$ cat src/rtl/clock_time_counter.sv
// 24-hour BCD timekeeper with a 1 Hz prescaler. Setup mode freezes time and lets
// two debounced-by-edge buttons select and bump the HH:MM digits.
module clock_time_counter #(
  parameter int CLK_HZ = 50_000_000
) (
  input  logic       clk,
  input  logic       rst_n,
  input  logic [1:0] mode,
  input  logic       btn_next,
  input  logic       btn_inc,
  output logic [3:0] secondsLower,
  output logic [2:0] secondsUpper,
  output logic [3:0] minutesLower,
  output logic [2:0] minutesUpper,
  output logic [3:0] hoursLower,
  output logic [1:0] hoursUpper,
  output logic [1:0] location,
  output logic       tick_1hz
);

  localparam int PW = (CLK_HZ > 1) ? $clog2(CLK_HZ) : 1;
  localparam logic [PW-1:0] PRESC_MAX = PW'(CLK_HZ - 1);

  logic [PW-1:0] presc_q, presc_d;
  logic          tick_q, tick_d;
  logic [3:0]    sl_q, sl_d, ml_q, ml_d, hl_q, hl_d;
  logic [2:0]    su_q, su_d, mu_q, mu_d;
  logic [1:0]    hu_q, hu_d, loc_q, loc_d;
  logic          setup_prev_q, setup_prev_d;
  logic [1:0]    nxt_sync_q, nxt_sync_d, inc_sync_q, inc_sync_d, warm_q, warm_d;
  logic          nxt_prev_q, nxt_prev_d, inc_prev_q, inc_prev_d;
  logic          nxt_arm_q, nxt_arm_d, inc_arm_q, inc_arm_d;
  logic          setup_s, nxt_rise_s, inc_rise_s;

  assign setup_s    = (mode == 2'b00);
  assign nxt_rise_s = nxt_sync_q[1] & ~nxt_prev_q & nxt_arm_q;
  assign inc_rise_s = inc_sync_q[1] & ~inc_prev_q & inc_arm_q;

  // Next-state logic: button edge detection, prescaler, time cascade and setup edits
  always_comb begin
    presc_d      = presc_q;
    tick_d       = 1'b0;
    sl_d         = sl_q;
    su_d         = su_q;
    ml_d         = ml_q;
    mu_d         = mu_q;
    hl_d         = hl_q;
    hu_d         = hu_q;
    loc_d        = loc_q;
    setup_prev_d = setup_s;
    nxt_sync_d   = {nxt_sync_q[0], btn_next};
    inc_sync_d   = {inc_sync_q[0], btn_inc};
    nxt_prev_d   = nxt_sync_q[1];
    inc_prev_d   = inc_sync_q[1];
    warm_d       = {warm_q[0], 1'b1};
    // A button still held when reset releases must be seen low before it can act.
    nxt_arm_d    = nxt_arm_q | (warm_q[1] & ~nxt_sync_q[1]);
    inc_arm_d    = inc_arm_q | (warm_q[1] & ~inc_sync_q[1]);

    if (setup_s) begin
      presc_d = '0;
      if (!setup_prev_q) begin
        sl_d  = 4'd0;
        su_d  = 3'd0;
        loc_d = 2'd0;
      end else begin
        if (inc_rise_s) begin
          case (loc_q)
            2'd0: begin
              if (hu_q == 2'd2) begin
                hu_d = 2'd0;
              end else begin
                hu_d = hu_q + 2'd1;
                if ((hu_q == 2'd1) && (hl_q > 4'd3)) hl_d = 4'd3;
                else                                  hl_d = hl_q;
              end
            end
            2'd1: begin
              if (((hu_q == 2'd2) && (hl_q == 4'd3)) || (hl_q == 4'd9)) hl_d = 4'd0;
              else                                                       hl_d = hl_q + 4'd1;
            end
            2'd2: begin
              if (mu_q == 3'd5) mu_d = 3'd0;
              else              mu_d = mu_q + 3'd1;
            end
            2'd3: begin
              if (ml_q == 4'd9) ml_d = 4'd0;
              else              ml_d = ml_q + 4'd1;
            end
            default: hu_d = hu_q;
          endcase
        end else begin
          hu_d = hu_q;
        end
        if (nxt_rise_s) loc_d = loc_q + 2'd1;
        else            loc_d = loc_q;
      end
    end else begin
      if (presc_q == PRESC_MAX) begin
        presc_d = '0;
        tick_d  = 1'b1;
        if (sl_q == 4'd9) begin
          sl_d = 4'd0;
          if (su_q == 3'd5) begin
            su_d = 3'd0;
            if (ml_q == 4'd9) begin
              ml_d = 4'd0;
              if (mu_q == 3'd5) begin
                mu_d = 3'd0;
                if ((hu_q == 2'd2) && (hl_q == 4'd3)) begin
                  hu_d = 2'd0;
                  hl_d = 4'd0;
                end else if (hl_q == 4'd9) begin
                  hl_d = 4'd0;
                  hu_d = hu_q + 2'd1;
                end else begin
                  hl_d = hl_q + 4'd1;
                end
              end else begin
                mu_d = mu_q + 3'd1;
              end
            end else begin
              ml_d = ml_q + 4'd1;
            end
          end else begin
            su_d = su_q + 3'd1;
          end
        end else begin
          sl_d = sl_q + 4'd1;
        end
      end else begin
        presc_d = presc_q + PW'(1);
      end
    end
  end

  // State registers
  always_ff @(posedge clk or negedge rst_n) begin
    if (!rst_n) begin
      presc_q      <= '0;
      tick_q       <= 1'b0;
      sl_q         <= 4'd0;
      su_q         <= 3'd0;
      ml_q         <= 4'd0;
      mu_q         <= 3'd0;
      hl_q         <= 4'd0;
      hu_q         <= 2'd0;
      loc_q        <= 2'd0;
      setup_prev_q <= 1'b0;
      nxt_sync_q   <= 2'b00;
      inc_sync_q   <= 2'b00;
      nxt_prev_q   <= 1'b0;
      inc_prev_q   <= 1'b0;
      warm_q       <= 2'b00;
      nxt_arm_q    <= 1'b0;
      inc_arm_q    <= 1'b0;
    end else begin
      presc_q      <= presc_d;
      tick_q       <= tick_d;
      sl_q         <= sl_d;
      su_q         <= su_d;
      ml_q         <= ml_d;
      mu_q         <= mu_d;
      hl_q         <= hl_d;
      hu_q         <= hu_d;
      loc_q        <= loc_d;
      setup_prev_q <= setup_prev_d;
      nxt_sync_q   <= nxt_sync_d;
      inc_sync_q   <= inc_sync_d;
      nxt_prev_q   <= nxt_prev_d;
      inc_prev_q   <= inc_prev_d;
      warm_q       <= warm_d;
      nxt_arm_q    <= nxt_arm_d;
      inc_arm_q    <= inc_arm_d;
    end
  end

  assign secondsLower = sl_q;
  assign secondsUpper = su_q;
  assign minutesLower = ml_q;
  assign minutesUpper = mu_q;
  assign hoursLower   = hl_q;
  assign hoursUpper   = hu_q;
  assign location     = loc_q;
  assign tick_1hz     = tick_q;

endmodule

$ cat config.mk
export PLATFORM = asap7
export DESIGN_NAME = clock_time_counter
export DESIGN_NICKNAME = d
export VERILOG_FILES = /design/src/rtl/clock_time_counter.sv
export SDC_FILE = /design/constraint.sdc
export NUM_CORES = 1
export LEC_CHECK = 0
export BUFFER_PORTS_ARGS = -buffer_cell BUFx3_ASAP7_75t_R
export CAP_MARGIN = 15
export CORE_UTILIZATION = 55
export CORNER = TC
export DETAILED_ROUTE_END_ITERATION = 7
export GPL_TIMING_DRIVEN = 0
export MAX_ROUTING_LAYER = M5
export PLACE_DENSITY = 0.76
export RECOVER_POWER = 50
export SYNTH_ARGS = -nofsm -noshare
export SYNTH_HDL_FRONTEND = slang
export SYNTH_SLANG_ARGS = --single-unit
$ cat constraint.sdc
# times in ps, capacitances in fF
create_clock -name clk -period 490 [get_ports clk]
set_input_delay 0 -clock clk [delete_from_list [all_inputs] [get_ports clk]]
set_output_delay 0 -clock clk [all_outputs]
set_load 1 [all_outputs]
== Yosys cells after proc, flatten, opt, wreduce, memory -nomap -nowiden ==
Cells that the tools add are included.
Storage, ports and cells
  input port bits: 6
  memories: 0
  bits in latches: 0
  RAM bits: 0
  register bits: 60
  logic and storage cells: 136
  output and inout port bits: 23
  memory bits (read-only): 0
Cells by class
  multiply operators: 0
  reduce and logical (&&, ||, !) cells: 18
  $lt $le $gt $ge: 1
  equality and inequality tests: 22
  bitwise logic cells: 12
  multiplexer cells: 58
  shifts and indexed selects: 0
  div/mod/pow operators: 0
  add/subtract/negate cells: 8
Operator list (count)
  4-bit two-way mux: 25
  26-bit two-way mux: 2
  3-bit two-way mux: 14
  2-bit two-way mux: 14
  26-bit by 1-bit adder with 26-bit output (second input constant): 1
  26-bit equality test (second input constant): 1
  4-bit by 1-bit adder with 4-bit output (second input constant): 3
  4-bit equality test (second input constant): 3
  2-bit by 1-bit != test with 1-bit output (second input constant): 5
  10-bit AND reduction: 1
  2-bit nonzero test: 5
  9-bit AND reduction: 1
  4-bit case mux with 2 select lines: 1
  7-bit AND reduction: 1
  3-bit by 1-bit adder with 3-bit output (second input constant): 2
  1-bit AND: 6
  2-bit equality test (second input constant): 3
  3-bit equality test (second input constant): 2
  3-bit != test (second input constant): 2
  6-bit AND reduction: 1
  2-bit by 1-bit adder with 2-bit output (second input constant): 2
  2-bit by 1-bit equality test with 1-bit output (second input constant): 2
  4-bit by 2-bit equality test with 1-bit output (second input constant): 1
  4-bit by 2-bit > comparator with 1-bit output (second input constant): 1
  11 further kinds: 20

== Depth between registers and ports, before layout ==
Gate-level depths: netlist of run 1.
  word-level depth: 9
  gate-level depth with buffers: 9
  depth with buffers taken out: 7

== Least setup slack after synthesis of run 1 ==
Ideal clock, no wire load.
  path kind: register -> register
  start point: register presc_q[0]
  end point: register presc_q[23]
  period minus slack after synthesis: 356.6 ps
  setup time: 20.0 ps
  setup slack: 133.4 ps
  data required time: 470.0 ps
  cell stages (with the launch flop): 9
  data arrival time: 336.5 ps
  path buffers: 2
  cell sequence: DFFASRHQNx1 OR5x1 BUFx6f OR4x2 OR3x1 BUFx6f OR4x1 NAND2x1 OA211x2
Between the ends
  longest elaborated chain between the ends: 3
  elaborated cells on any way between the ends: 4
  classes of those cells: add/sub: 1; eq/ne: 1; mux: 2
RTL lines
  start, declared: RTL line 24  | logic [PW-1:0] presc_q, presc_d;
  start signal, assigned: RTL line 158  | presc_q <= presc_d;
  26-bit by 1-bit adder with 26-bit output or 26-bit equality test (tied branches): RTL line 132, 99
  26-bit two-way mux *: RTL line 99  | if (presc_q == PRESC_MAX) begin
  26-bit two-way mux *: RTL line 60  | if (setup_s) begin
  via presc_d[23]: RTL line 24
Mark *: on every way through the listed nets, which the timed path passes. The rest lies on a longest branch.
A chain may end at the register's enable or synchronous reset.

== Worst setup path after layout of run 1 ==
Ends and elaborated chain as after synthesis.

==> impl_metrics.env, run 1 <==
export IMPL_p_per_area_nw_per_um2=4730
export IMPL_hold_path_class="in -> reg"
export IMPL_vdd_ir_drop_max_v=0.00122
export IMPL_synthTopCellsByArea="DFFASRHQNx1 (50%), AND3x1 (5.2%), NAND2x1 (3.8%)"
export IMPL_synth_seq_cells=60
export IMPL_initial_utilization_pct=56.5
export IMPL_worstPathCellList="OR5x1, BUFx6f, OR4x2, OR3x1, BUFx6f, OR4x1, NAND2x1, OA211x2"
export IMPL_setup_ws_ps=108
export IMPL_rsz0062_at_grt="false"
export IMPL_synth_avg_cell_area_um2=0.149
export IMPL_yosysWarnings=1
export IMPL_finalPower_uw=261
export IMPL_synth_main_ff_cell="DFFASRHQNx1"
export IMPL_slowest_delay_ps=82
export IMPL_crit_type="reg -> reg"
export IMPL_ys_seq_area_share_pct=49.8
export IMPL_cts_tree="done"
export IMPL_drc=0
export IMPL_fmax_mhz=2620
export IMPL_critPathTopFamily="simple AND/OR/NAND/NOR gates"
export IMPL_cts_sinks=60
export IMPL_netlist_top_cells_count="DFFASRHQNx1 (60), INVx1 (38), AND3x1 (27)"
export IMPL_finalMaxSlewViolations=0
export IMPL_totalWireLength_um=773
export IMPL_synth_cells=307
export IMPL_cpMaxStageDelayCell="DFFASRHQNx1"
export IMPL_num_vias=3191
export IMPL_place_congestion=0.558
export IMPL_layout_nets=426
export IMPL_h_tree_depth=3
export IMPL_cts_made_buffers=9
export IMPL_netlist_area_um2=45.7
export IMPL_skew_ps=5.59
export IMPL_portBuffers=28
export IMPL_fin_area_um2=55.1
export IMPL_place_hpwl_um=555
export IMPL_hold_buffers=14
export IMPL_core_um2=80.8
export IMPL_hold_viol_final=0
export IMPL_tightest_slew_ps=264
export IMPL_grt_pass1_vias=2964
export IMPL_maxCapViolCount=0
export IMPL_synth_cell_type_count=32
export IMPL_synth_async_sr_flop_share_pct=100
export IMPL_status="complete, no violations"
export IMPL_setup_viol=0
export IMPL_drive_gt1_share_pct=28.5
export IMPL_worstSetupEndpointType="flip-flop"
export IMPL_finalCriticalPeriod_ps=382
export IMPL_finalSetupTns_ps=0
export IMPL_crit_arrival_ps=425
export IMPL_path_buf_inv=2
export IMPL_ant_nets=0
export IMPL_dieArea_um2=123
export IMPL_grt_max_degree=61
export IMPL_yosysMostFrequentCell="DFFASRHQNx1"
export IMPL_viasPerCell=6.50
export IMPL_maxSlewHeadroom_pct=17.4
export IMPL_clk_path_buf_depth=2
export IMPL_io_pins=29
export IMPL_cts_root_buf="BUFx2"
export IMPL_first_pass_iters=3
export IMPL_insertion_delay_ps=61
export IMPL_rows=33
export IMPL_yosysTopAreaCell="DFFASRHQNx1"
export IMPL_cp_start_kind="flip-flop"
export IMPL_grt_total_usage_pct=10.5
export IMPL_grt_overflow=0
export IMPL_yosys_area_top_type_share_pct=49.8
export IMPL_die_x_um=11.1
export IMPL_postCtsSetupBuffers=0
export IMPL_leakagePower_nw=41.1
export IMPL_post_route_period_util_pct=78.0
export IMPL_diodes=0
export IMPL_crit_fanout=8
export IMPL_fp_dieH_um=11.1
export IMPL_grt_pass1_wl_mm=1.31
export IMPL_post_drt_wl_per_cell_um=1.57
export IMPL_path_common_cell="BUFx6f"
export IMPL_post_place_ws_ps=119
export IMPL_worstPathRequired_ps=533
export IMPL_post_dp_cell_area_um2=52.7
export IMPL_clk_pin_slew_worst_paths_ps=31
export IMPL_syn_to_final_growth_pct=20.7
export IMPL_drt_iter0_markers=78
sequential cells by signal, indices dropped and copies added (netlist names):
signal        count
minutesUpper      3
nxt_sync_q        2
minutesLower      4
presc_q          26
secondsLower      4
secondsUpper      3
location          2
hoursUpper        2
nxt_prev_q        1
tick_1hz          1
hoursLower        4
inc_sync_q        2
inc_prev_q        1
setup_prev_q      1
inc_arm_q         1
nxt_arm_q         1
warm_q            2
power by group:
group | internal [mW] | leakage [nW] | switching, mW
clock | 0.0448 | 1.70 | 0.0520
sequential | 0.108 | 9.50 | 0.0106
combinational | 0.0219 | 29.9 | 0.0234
tightest hold or removal path, cell delays in order:
cell	delay (ps)
BUFx2	15
BUFx2	17
BUFx2	17
BUFx2	17
BUFx2	17
BUFx2	17
final cells by class:
cell class / instances / area, µm²
sequential: 60 / 22.7
buffer: 12 / 1.02
clock buffer: 13 / 1.28
clock inverter: 3 / 0.219
multi-input combinational: 196 / 20.2
fill: 445 / 25.7
tap: 66 / 1.92
timing repair buffer: 42 / 3.41
inverter: 38 / 1.66
tie: 61 / 2.67
per-stage QoR:
step	utilization [%]	std cells	hold slack, ps
after floorplan	-	367	-21.2
after global placement	65.2	461	4.06
after detailed placement	65.2	461	4.09
after CTS	68.4	491	2.78
after global routing	68.2	491	15.8
final	68.2	491	19.3
placed cells by master, fill, tap and decap left out:
cell | synthesis | layout
TIEHIx1 | 1 | 61
DFFASRHQNx1 | 60 | 60
INVx1 | 38 | 38
BUFx2 | 10 | 38
AND3x1 | 27 | 27
BUFx3 | 0 | 24
NAND2x1 | 20 | 20
AND2x2 | 16 | 16
AO21x1 | 16 | 16
OR3x1 | 15 | 15
NOR2x1 | 12 | 12
OAI21x1 | 11 | 11
AND4x1 | 11 | 11
AND5x1 | 10 | 10
OR4x1 | 9 | 9
OR2x2 | 8 | 8
OA211x2 | 6 | 6
XOR2x2 | 6 | 6
XNOR2x2 | 6 | 6
OA21x2 | 5 | 5
OR5x1 | 3 | 3
OAI22x1 | 3 | 3
INVx3 | 0 | 3
BUFx6f | 2 | 2
AOI21x1 | 2 | 2
NAND3x1 | 2 | 2
BUFx8 | 0 | 2
OR4x2 | 1 | 1
OR2x4 | 1 | 1
NOR3x1 | 1 | 1
XNOR2x1 | 1 | 1
AO22x1 | 1 | 1
AOI211x1 | 1 | 1
AO211x2 | 1 | 1
OA22x2 | 1 | 1
BUFx10 | 0 | 1
routing by layer:
metal  routed length (µm)  GRT usage (%)  vias to the layer above
M1                      -              -                     1222
M2                    309           18.7                     1780
M3                    385           16.1                      162
M4                     60           2.00                       27
M5                     19           2.63                        0
M6                      0              -                        0
M7                      0              -                        -
path summary, 6_finish.rpt:
path | startpoint | endpoint | slack (ps) | cells past startpoint
worst max-delay path | presc_q[0] | presc_q[23] | 108 | 8
max in group asynchronous | rst_n | minutesUpper[2] | 381 | 5
worst max register to register | presc_q[0] | presc_q[23] | 108 | 8
min in group asynchronous | rst_n | presc_q[2] | 51 | 5
worst min-delay path | btn_next | nxt_sync_q[0] | 19 | 6
worst min register to register | inc_sync_q[0] | inc_sync_q[1] | 46 | 1
cells by family after synthesis:
kind of cell	synth area share [%]
and+or+nand+nor	28.1
buffers and inverters	5.87
other	0.0958
xor gates and xnor gates	4.60
DFF	49.8
AOI/OAI and AO/OA	11.5
Power figures use the tool's default switching activity.
==> run 2: changes to the inputs <==
--- a/config.mk
+++ b/config.mk
@@ -7,12 +7,12 @@
 export LEC_CHECK = 0
 export BUFFER_PORTS_ARGS = -buffer_cell BUFx3_ASAP7_75t_R
 export CAP_MARGIN = 15
-export CORE_UTILIZATION = 55
+export CORE_UTILIZATION = 54
 export CORNER = TC
 export DETAILED_ROUTE_END_ITERATION = 7
 export GPL_TIMING_DRIVEN = 0
 export MAX_ROUTING_LAYER = M5
-export PLACE_DENSITY = 0.76
+export PLACE_DENSITY = 0.78
 export RECOVER_POWER = 50
 export SYNTH_ARGS = -nofsm -noshare
 export SYNTH_HDL_FRONTEND = slang
==> constraint.sdc (replaced) <==
# times in ps, capacitances in fF
create_clock -name clk -period 350 [get_ports clk]
set_input_delay 0 -clock clk [delete_from_list [all_inputs] [get_ports clk]]
set_output_delay 0 -clock clk [all_outputs]
set_load 1 [all_outputs]
==> impl_metrics.env, run 2 (synthesis results as in run 1) <==
export IMPL_status="complete, no violations"
export IMPL_maxSlewHeadroom_pct=18.8
export IMPL_viasPerCell=6.39
export IMPL_post_place_ws_ps=-17.5
export IMPL_nFillCells=446
export IMPL_seq_area_um2=22.7
export IMPL_worstSetupEndpointType="flip-flop"
export IMPL_diodes=0
export IMPL_multi_input_area_um2=20.2
export IMPL_cts_sinks=60
export IMPL_hold_viol_final=0
export IMPL_critPathTopFamily="simple AND/OR/NAND/NOR gates"
export IMPL_clk_path_buf_depth=2
export IMPL_grt_pass1_vias=3012
export IMPL_finalSetupTns_ps=0
export IMPL_fmax_mhz=2890
export IMPL_place_congestion=0.573
export IMPL_p_sw_uw=122
export IMPL_r2r_slack_ps=4
export IMPL_p_sw_share_pct=32.1
export IMPL_io_pins=29
export IMPL_drt_iter0_markers=105
export IMPL_post_drt_wl_per_cell_um=1.53
export IMPL_cp_start_kind="flip-flop"
export IMPL_h_tree_depth=3
export IMPL_cts_tree="done"
export IMPL_portBuffers=28
export IMPL_drc=0
export IMPL_vdd_ir_drop_max_v=0.00235
export IMPL_path_buf_inv=2
export IMPL_crit_type="reg -> reg"
export IMPL_finalMaxSlewViolations=0
export IMPL_fp_dieH_um=11.2
export IMPL_hold_path_class="in -> reg"
export IMPL_grt_overflow=0
export IMPL_grt_max_degree=61
export IMPL_finalCriticalPeriod_ps=346
export IMPL_die_x_um=11.2
export IMPL_dieArea_um2=125
export IMPL_tightest_slew_ps=260
export IMPL_rows=33
export IMPL_final_cell_mix="TIEHIx1 (61), DFFASRHQNx1 (60), BUFx3 (41)"
export IMPL_final_common_cell="TIEHIx1"
export IMPL_worstPathCellList="OR5x1, BUFx6f, OR4x2, OR3x1, BUFx6f, OR4x1, NAND2x1, OA211x2"
export IMPL_pwr_share_comb_pct=19.1
export IMPL_setup_ws_ps=3.98
export IMPL_leakagePower_nw=44.5
export IMPL_power_frac_seq_pct=42.9
export IMPL_grt_pass1_wl_mm=1.29
export IMPL_num_vias=3229
export IMPL_worstPathRequired_ps=394
export IMPL_insertion_delay_ps=62
export IMPL_ant_nets=0
export IMPL_grt_total_usage_pct=10.3
export IMPL_drive_gt1_share_pct=31.0
export IMPL_post_route_period_util_pct=98.9
export IMPL_crit_arrival_ps=390
export IMPL_cts_root_buf="BUFx2"
export IMPL_largest_reg_flops=26
export IMPL_layout_nets=441
export IMPL_cts_made_buffers=9
export IMPL_core_um2=81.3
export IMPL_cpMaxStageDelayCell="DFFASRHQNx1"
export IMPL_clk_pin_slew_worst_paths_ps=31
export IMPL_place_hpwl_um=548
export IMPL_top_register="presc_q"
export IMPL_clkPwrFrac_pct=38.0
export IMPL_setup_viol=0
export IMPL_skew_ps=6.05
export IMPL_p_per_area_nw_per_um2=6720
export IMPL_rsz0062_at_grt="true"
export IMPL_path_common_cell="BUFx6f"
export IMPL_internal_power_uw=258
export IMPL_syn_to_final_growth_pct=24.0
export IMPL_crit_fanout=8
export IMPL_slowest_delay_ps=67
export IMPL_initial_utilization_pct=56.2
export IMPL_maxCapViolCount=0
export IMPL_totalWireLength_um=775
export IMPL_first_pass_iters=2
## run 2: what timing repair did
action | CTS | global route
hold endpoints to repair | 62 | 0
pin swaps | 1 | 7
hold buffers | 14 | 0
gates cloned | 0 | 0
setup buffers | 5 | 10
endpoints found under the setup margin | 8 | 6
## run 2: layer usage
metal	global-route usage (%)	up-vias	wire length (µm)
M7	-	-	0
M6	-	0	0
M5	2.53	0	19
M4	1.95	22	81
M3	15.8	199	368
M2	18.6	1756	305
M1	-	1252	-
## run 2: final cells by class
| type | instances | area share [%] |
|---|---|---|
| plain buffers | 12 | 1.88 |
| clock buffers | 13 | 2.50 |
| clock inverters | 2 | 0.309 |
| inverters | 38 | 2.93 |
| multi-input cells | 196 | 35.7 |
| flip-flops and latches | 60 | 40.2 |
| well taps | 66 | 3.40 |
| tie cells | 61 | 4.71 |
| repair buffers | 57 | 8.44 |
## run 2: final timing paths
kind / start / end / cells past startpoint
setup / recovery: presc_q[4] / presc_q[23] / 8
hold / removal: btn_next / nxt_sync_q[0] / 6
setup reg to reg: presc_q[4] / presc_q[23] / 8
hold reg to reg: inc_sync_q[0] / inc_sync_q[1] / 1
max in group asynchronous: rst_n / hoursLower[2] / 5
min in group asynchronous: rst_n / presc_q[1] / 5
## run 2: worst min-delay path: cells and delay by family
family | cells | cell delay (ps)
buffers and inverters | 6 | 100
## run 2: stage by stage
stage | utilization, % | area, µm² | std cells | power, mW | hold WS (ps)
final | 69.7 | 56.6 | 505 | 0.380 | 18.6
after floorplan | - | 48.3 | 367 | 0.211 | -21.2
after CTS | 68.7 | 55.9 | 495 | 0.380 | 3.97
after detailed placement | 64.8 | 52.7 | 461 | 0.231 | 4.07
after global placement | 64.8 | 52.7 | 461 | 0.230 | 4.01
after global routing | 69.7 | 56.6 | 505 | 0.393 | 13.6
## run 2: power groups by stage
stage / logic (mW) / registers (mW) / clock network, mW
CTS: 0.0712 / 0.163 / 0.146
global route: 0.0764 / 0.164 / 0.153
global placement: 0.0600 / 0.170 / 0
detailed placement: 0.0604 / 0.170 / 0
floorplan: 0.0427 / 0.169 / 0
finish: 0.0725 / 0.163 / 0.145
==> run 3: changes to the inputs <==
--- a/config.mk
+++ b/config.mk
@@ -6,13 +6,10 @@
 export NUM_CORES = 1
 export LEC_CHECK = 0
 export BUFFER_PORTS_ARGS = -buffer_cell BUFx3_ASAP7_75t_R
-export CAP_MARGIN = 15
-export CORE_UTILIZATION = 54
+export CORE_UTILIZATION = 30
 export CORNER = TC
 export DETAILED_ROUTE_END_ITERATION = 7
 export GPL_TIMING_DRIVEN = 0
-export MAX_ROUTING_LAYER = M5
-export PLACE_DENSITY = 0.78
 export RECOVER_POWER = 50
 export SYNTH_ARGS = -nofsm -noshare
 export SYNTH_HDL_FRONTEND = slang
==> impl_metrics.env, run 3 (synthesis results as in run 1) <==
export IMPL_busiest_layer="M2"
export IMPL_ant_nets=0
export IMPL_syn_to_final_growth_pct=25.3
export IMPL_clkPwrFrac_pct=43.3
export IMPL_status="finished, violations left"
export IMPL_portBuffers=28
export IMPL_final_cell_mix="TIEHIx1 (61), DFFASRHQNx1 (60), INVx1 (38)"
export IMPL_setup_viol=1
export IMPL_wl_m2_um=355
export IMPL_route_m3_wl_um=429
export IMPL_crit_type="reg -> reg"
export IMPL_clk_path_buf_depth=2
export IMPL_largest_reg_flops=26
export IMPL_finalMaxSlewViolations=0
export IMPL_first_pass_iters=4
export IMPL_cts_root_buf="BUFx4"
export IMPL_diodes=0
export IMPL_totalWireLength_um=859
export IMPL_hold_path_class="in -> reg"
export IMPL_use_m2_pct=11.9
export IMPL_maxSlewHeadroom_pct=17.8
export IMPL_grt_overflow=0
export IMPL_io_pins=29
export IMPL_nFillCells=727
export IMPL_slowest_delay_ps=64
export IMPL_core_um2=149
export IMPL_seq_area_um2=22.7
export IMPL_power_frac_seq_pct=39.1
export IMPL_top_register="presc_q"
export IMPL_path_common_cell="BUFx6f"
export IMPL_dieArea_um2=206
export IMPL_die_x_um=14.3
export IMPL_place_hpwl_um=615
export IMPL_cpMaxStageDelayCell="DFFASRHQNx1"
export IMPL_fmax_mhz=2850
export IMPL_rsz0062_at_grt="true"
export IMPL_initial_utilization_pct=30.7
export IMPL_pwr_share_comb_pct=17.6
export IMPL_grt_pass1_vias=3109
export IMPL_failed_checks="negative setup slack"
export IMPL_worstPathRequired_ps=394
export IMPL_place_congestion=0.533
export IMPL_worstSetupEndpointType="flip-flop"
export IMPL_setup_ws_ps=-0.762
export IMPL_grt_max_degree=61
export IMPL_leakagePower_nw=44.0
export IMPL_cts_made_buffers=9
export IMPL_worstPathCellList="OR5x1, BUFx6f, OR4x2, OR3x1, BUFx6f, OR4x1, NAND2x1, OA211x2"
export IMPL_insertion_delay_ps=61
export IMPL_multi_input_area_um2=20.2
export IMPL_hold_viol_final=0
export IMPL_finalCriticalPeriod_ps=351
export IMPL_post_route_period_util_pct=100
export IMPL_grt_total_usage_pct=5.31
export IMPL_h_tree_depth=3
export IMPL_fp_dieH_um=14.3
export IMPL_num_vias=3271
export IMPL_clk_pin_slew_worst_paths_ps=21
export IMPL_viasPerCell=6.25
export IMPL_post_drt_wl_per_cell_um=1.64
export IMPL_maxCapViolCount=0
export IMPL_use_m3_pct=10.7
export IMPL_cts_sinks=60
export IMPL_use_m4_pct=1.69
export IMPL_vdd_ir_drop_max_v=0.00222
export IMPL_rows=45
export IMPL_drt_iter0_markers=53
export IMPL_cp_start_kind="flip-flop"
export IMPL_drc=0
export IMPL_final_common_cell="TIEHIx1"
export IMPL_cts_tree="done"
export IMPL_layout_nets=434
export IMPL_grt_pass1_wl_mm=1.43
export IMPL_skew_ps=3.39
export IMPL_p_sw_share_pct=29.5
export IMPL_drive_gt1_share_pct=30.0
export IMPL_internal_power_uw=295
export IMPL_p_sw_uw=124
export IMPL_crit_arrival_ps=394
export IMPL_hold_slack_ps=5.51
export IMPL_tightest_slew_ps=263
export IMPL_post_place_ws_ps=-18.5
export IMPL_p_per_area_nw_per_um2=7320
export IMPL_crit_fanout=8
export IMPL_wl_m4_um=56
[run 3: cell count changes in the layout (fill, tap and decap cells not counted), sizes merged]
cell	before	now
BUF	82	77
INV	40	39
[run 3: worst max-delay path: cells and delay by family (launching register included)]
family | cells | cell delay [ps]
and+or+nand+nor | 5 | 194
DFF | 1 | 64
buffers and inverters | 2 | 45
AOI/OAI and AO/OA | 1 | 27
[run 3: path summary, 6_finish.rpt]
path / from / to / slack [ps] / depth (start not counted)
min in group asynchronous: rst_n / presc_q[10] / 54 / 5
worst min register to register: inc_sync_q[0] / inc_sync_q[1] / 44 / 1
worst min-delay path: btn_inc / inc_sync_q[0] / 6 / 5
max in group asynchronous: rst_n / minutesLower[0] / 243 / 5
worst max-delay path: presc_q[4] / presc_q[23] / -0.8 / 8
worst max register to register: presc_q[4] / presc_q[23] / -0.8 / 8
[run 3: metal layers]
metal	share of wire (%)	up-vias
M3	50	135
M1	-	1238
M7	0	-
M2	41	1869
M4	6.5	29
M5	2.1	0
M6	0	0
[run 3: stage by stage]
step | instances | setup TNS [ps] | area, µm² | total power [mW] | utilization, %
final | 523 | -0.762 | 57.2 | 0.419 | 38.4
after global routing | 523 | -11.3 | 57.2 | 0.434 | 38.4
after CTS | 522 | 0 | 57.2 | 0.422 | 38.4
after detailed placement | 485 | -63.9 | 53.4 | 0.232 | 35.8
after global placement | 485 | -45.7 | 53.4 | 0.231 | 35.8
after floorplan | 367 | -3.99 | 48.3 | 0.211 | -
[run 3: power groups by stage]
| stage | registers [mW] | logic, mW | clock network [mW] |
|---|---|---|---|
| 3_5_place_dp | 0.170 | 0.0615 | 0 |
| 6_report | 0.164 | 0.0738 | 0.181 |
| 4_1_cts | 0.164 | 0.0742 | 0.184 |
| 5_1_grt | 0.165 | 0.0782 | 0.190 |
| 3_3_place_gp | 0.170 | 0.0607 | 0 |
| 2_1_floorplan | 0.169 | 0.0427 | 0 |
[run 3: cell type report]
class	instances	area share, %
multi-input cells	196	35.3
clock inverters	1	0.153
repair buffers	51	7.39
clock buffers	15	3.46
flip-flops and latches	60	39.7
well taps	90	4.59
plain buffers	11	1.78
inverters	38	2.90
tie cells	61	4.66
[run 3: what timing repair did]
item / in CTS / in global routing
pin swaps: 4 / 1
setup endpoints to repair: 8 / 6
hold endpoints to repair: 62 / 0
hold buffers: 12 / 0
setup buffers: 9 / 2
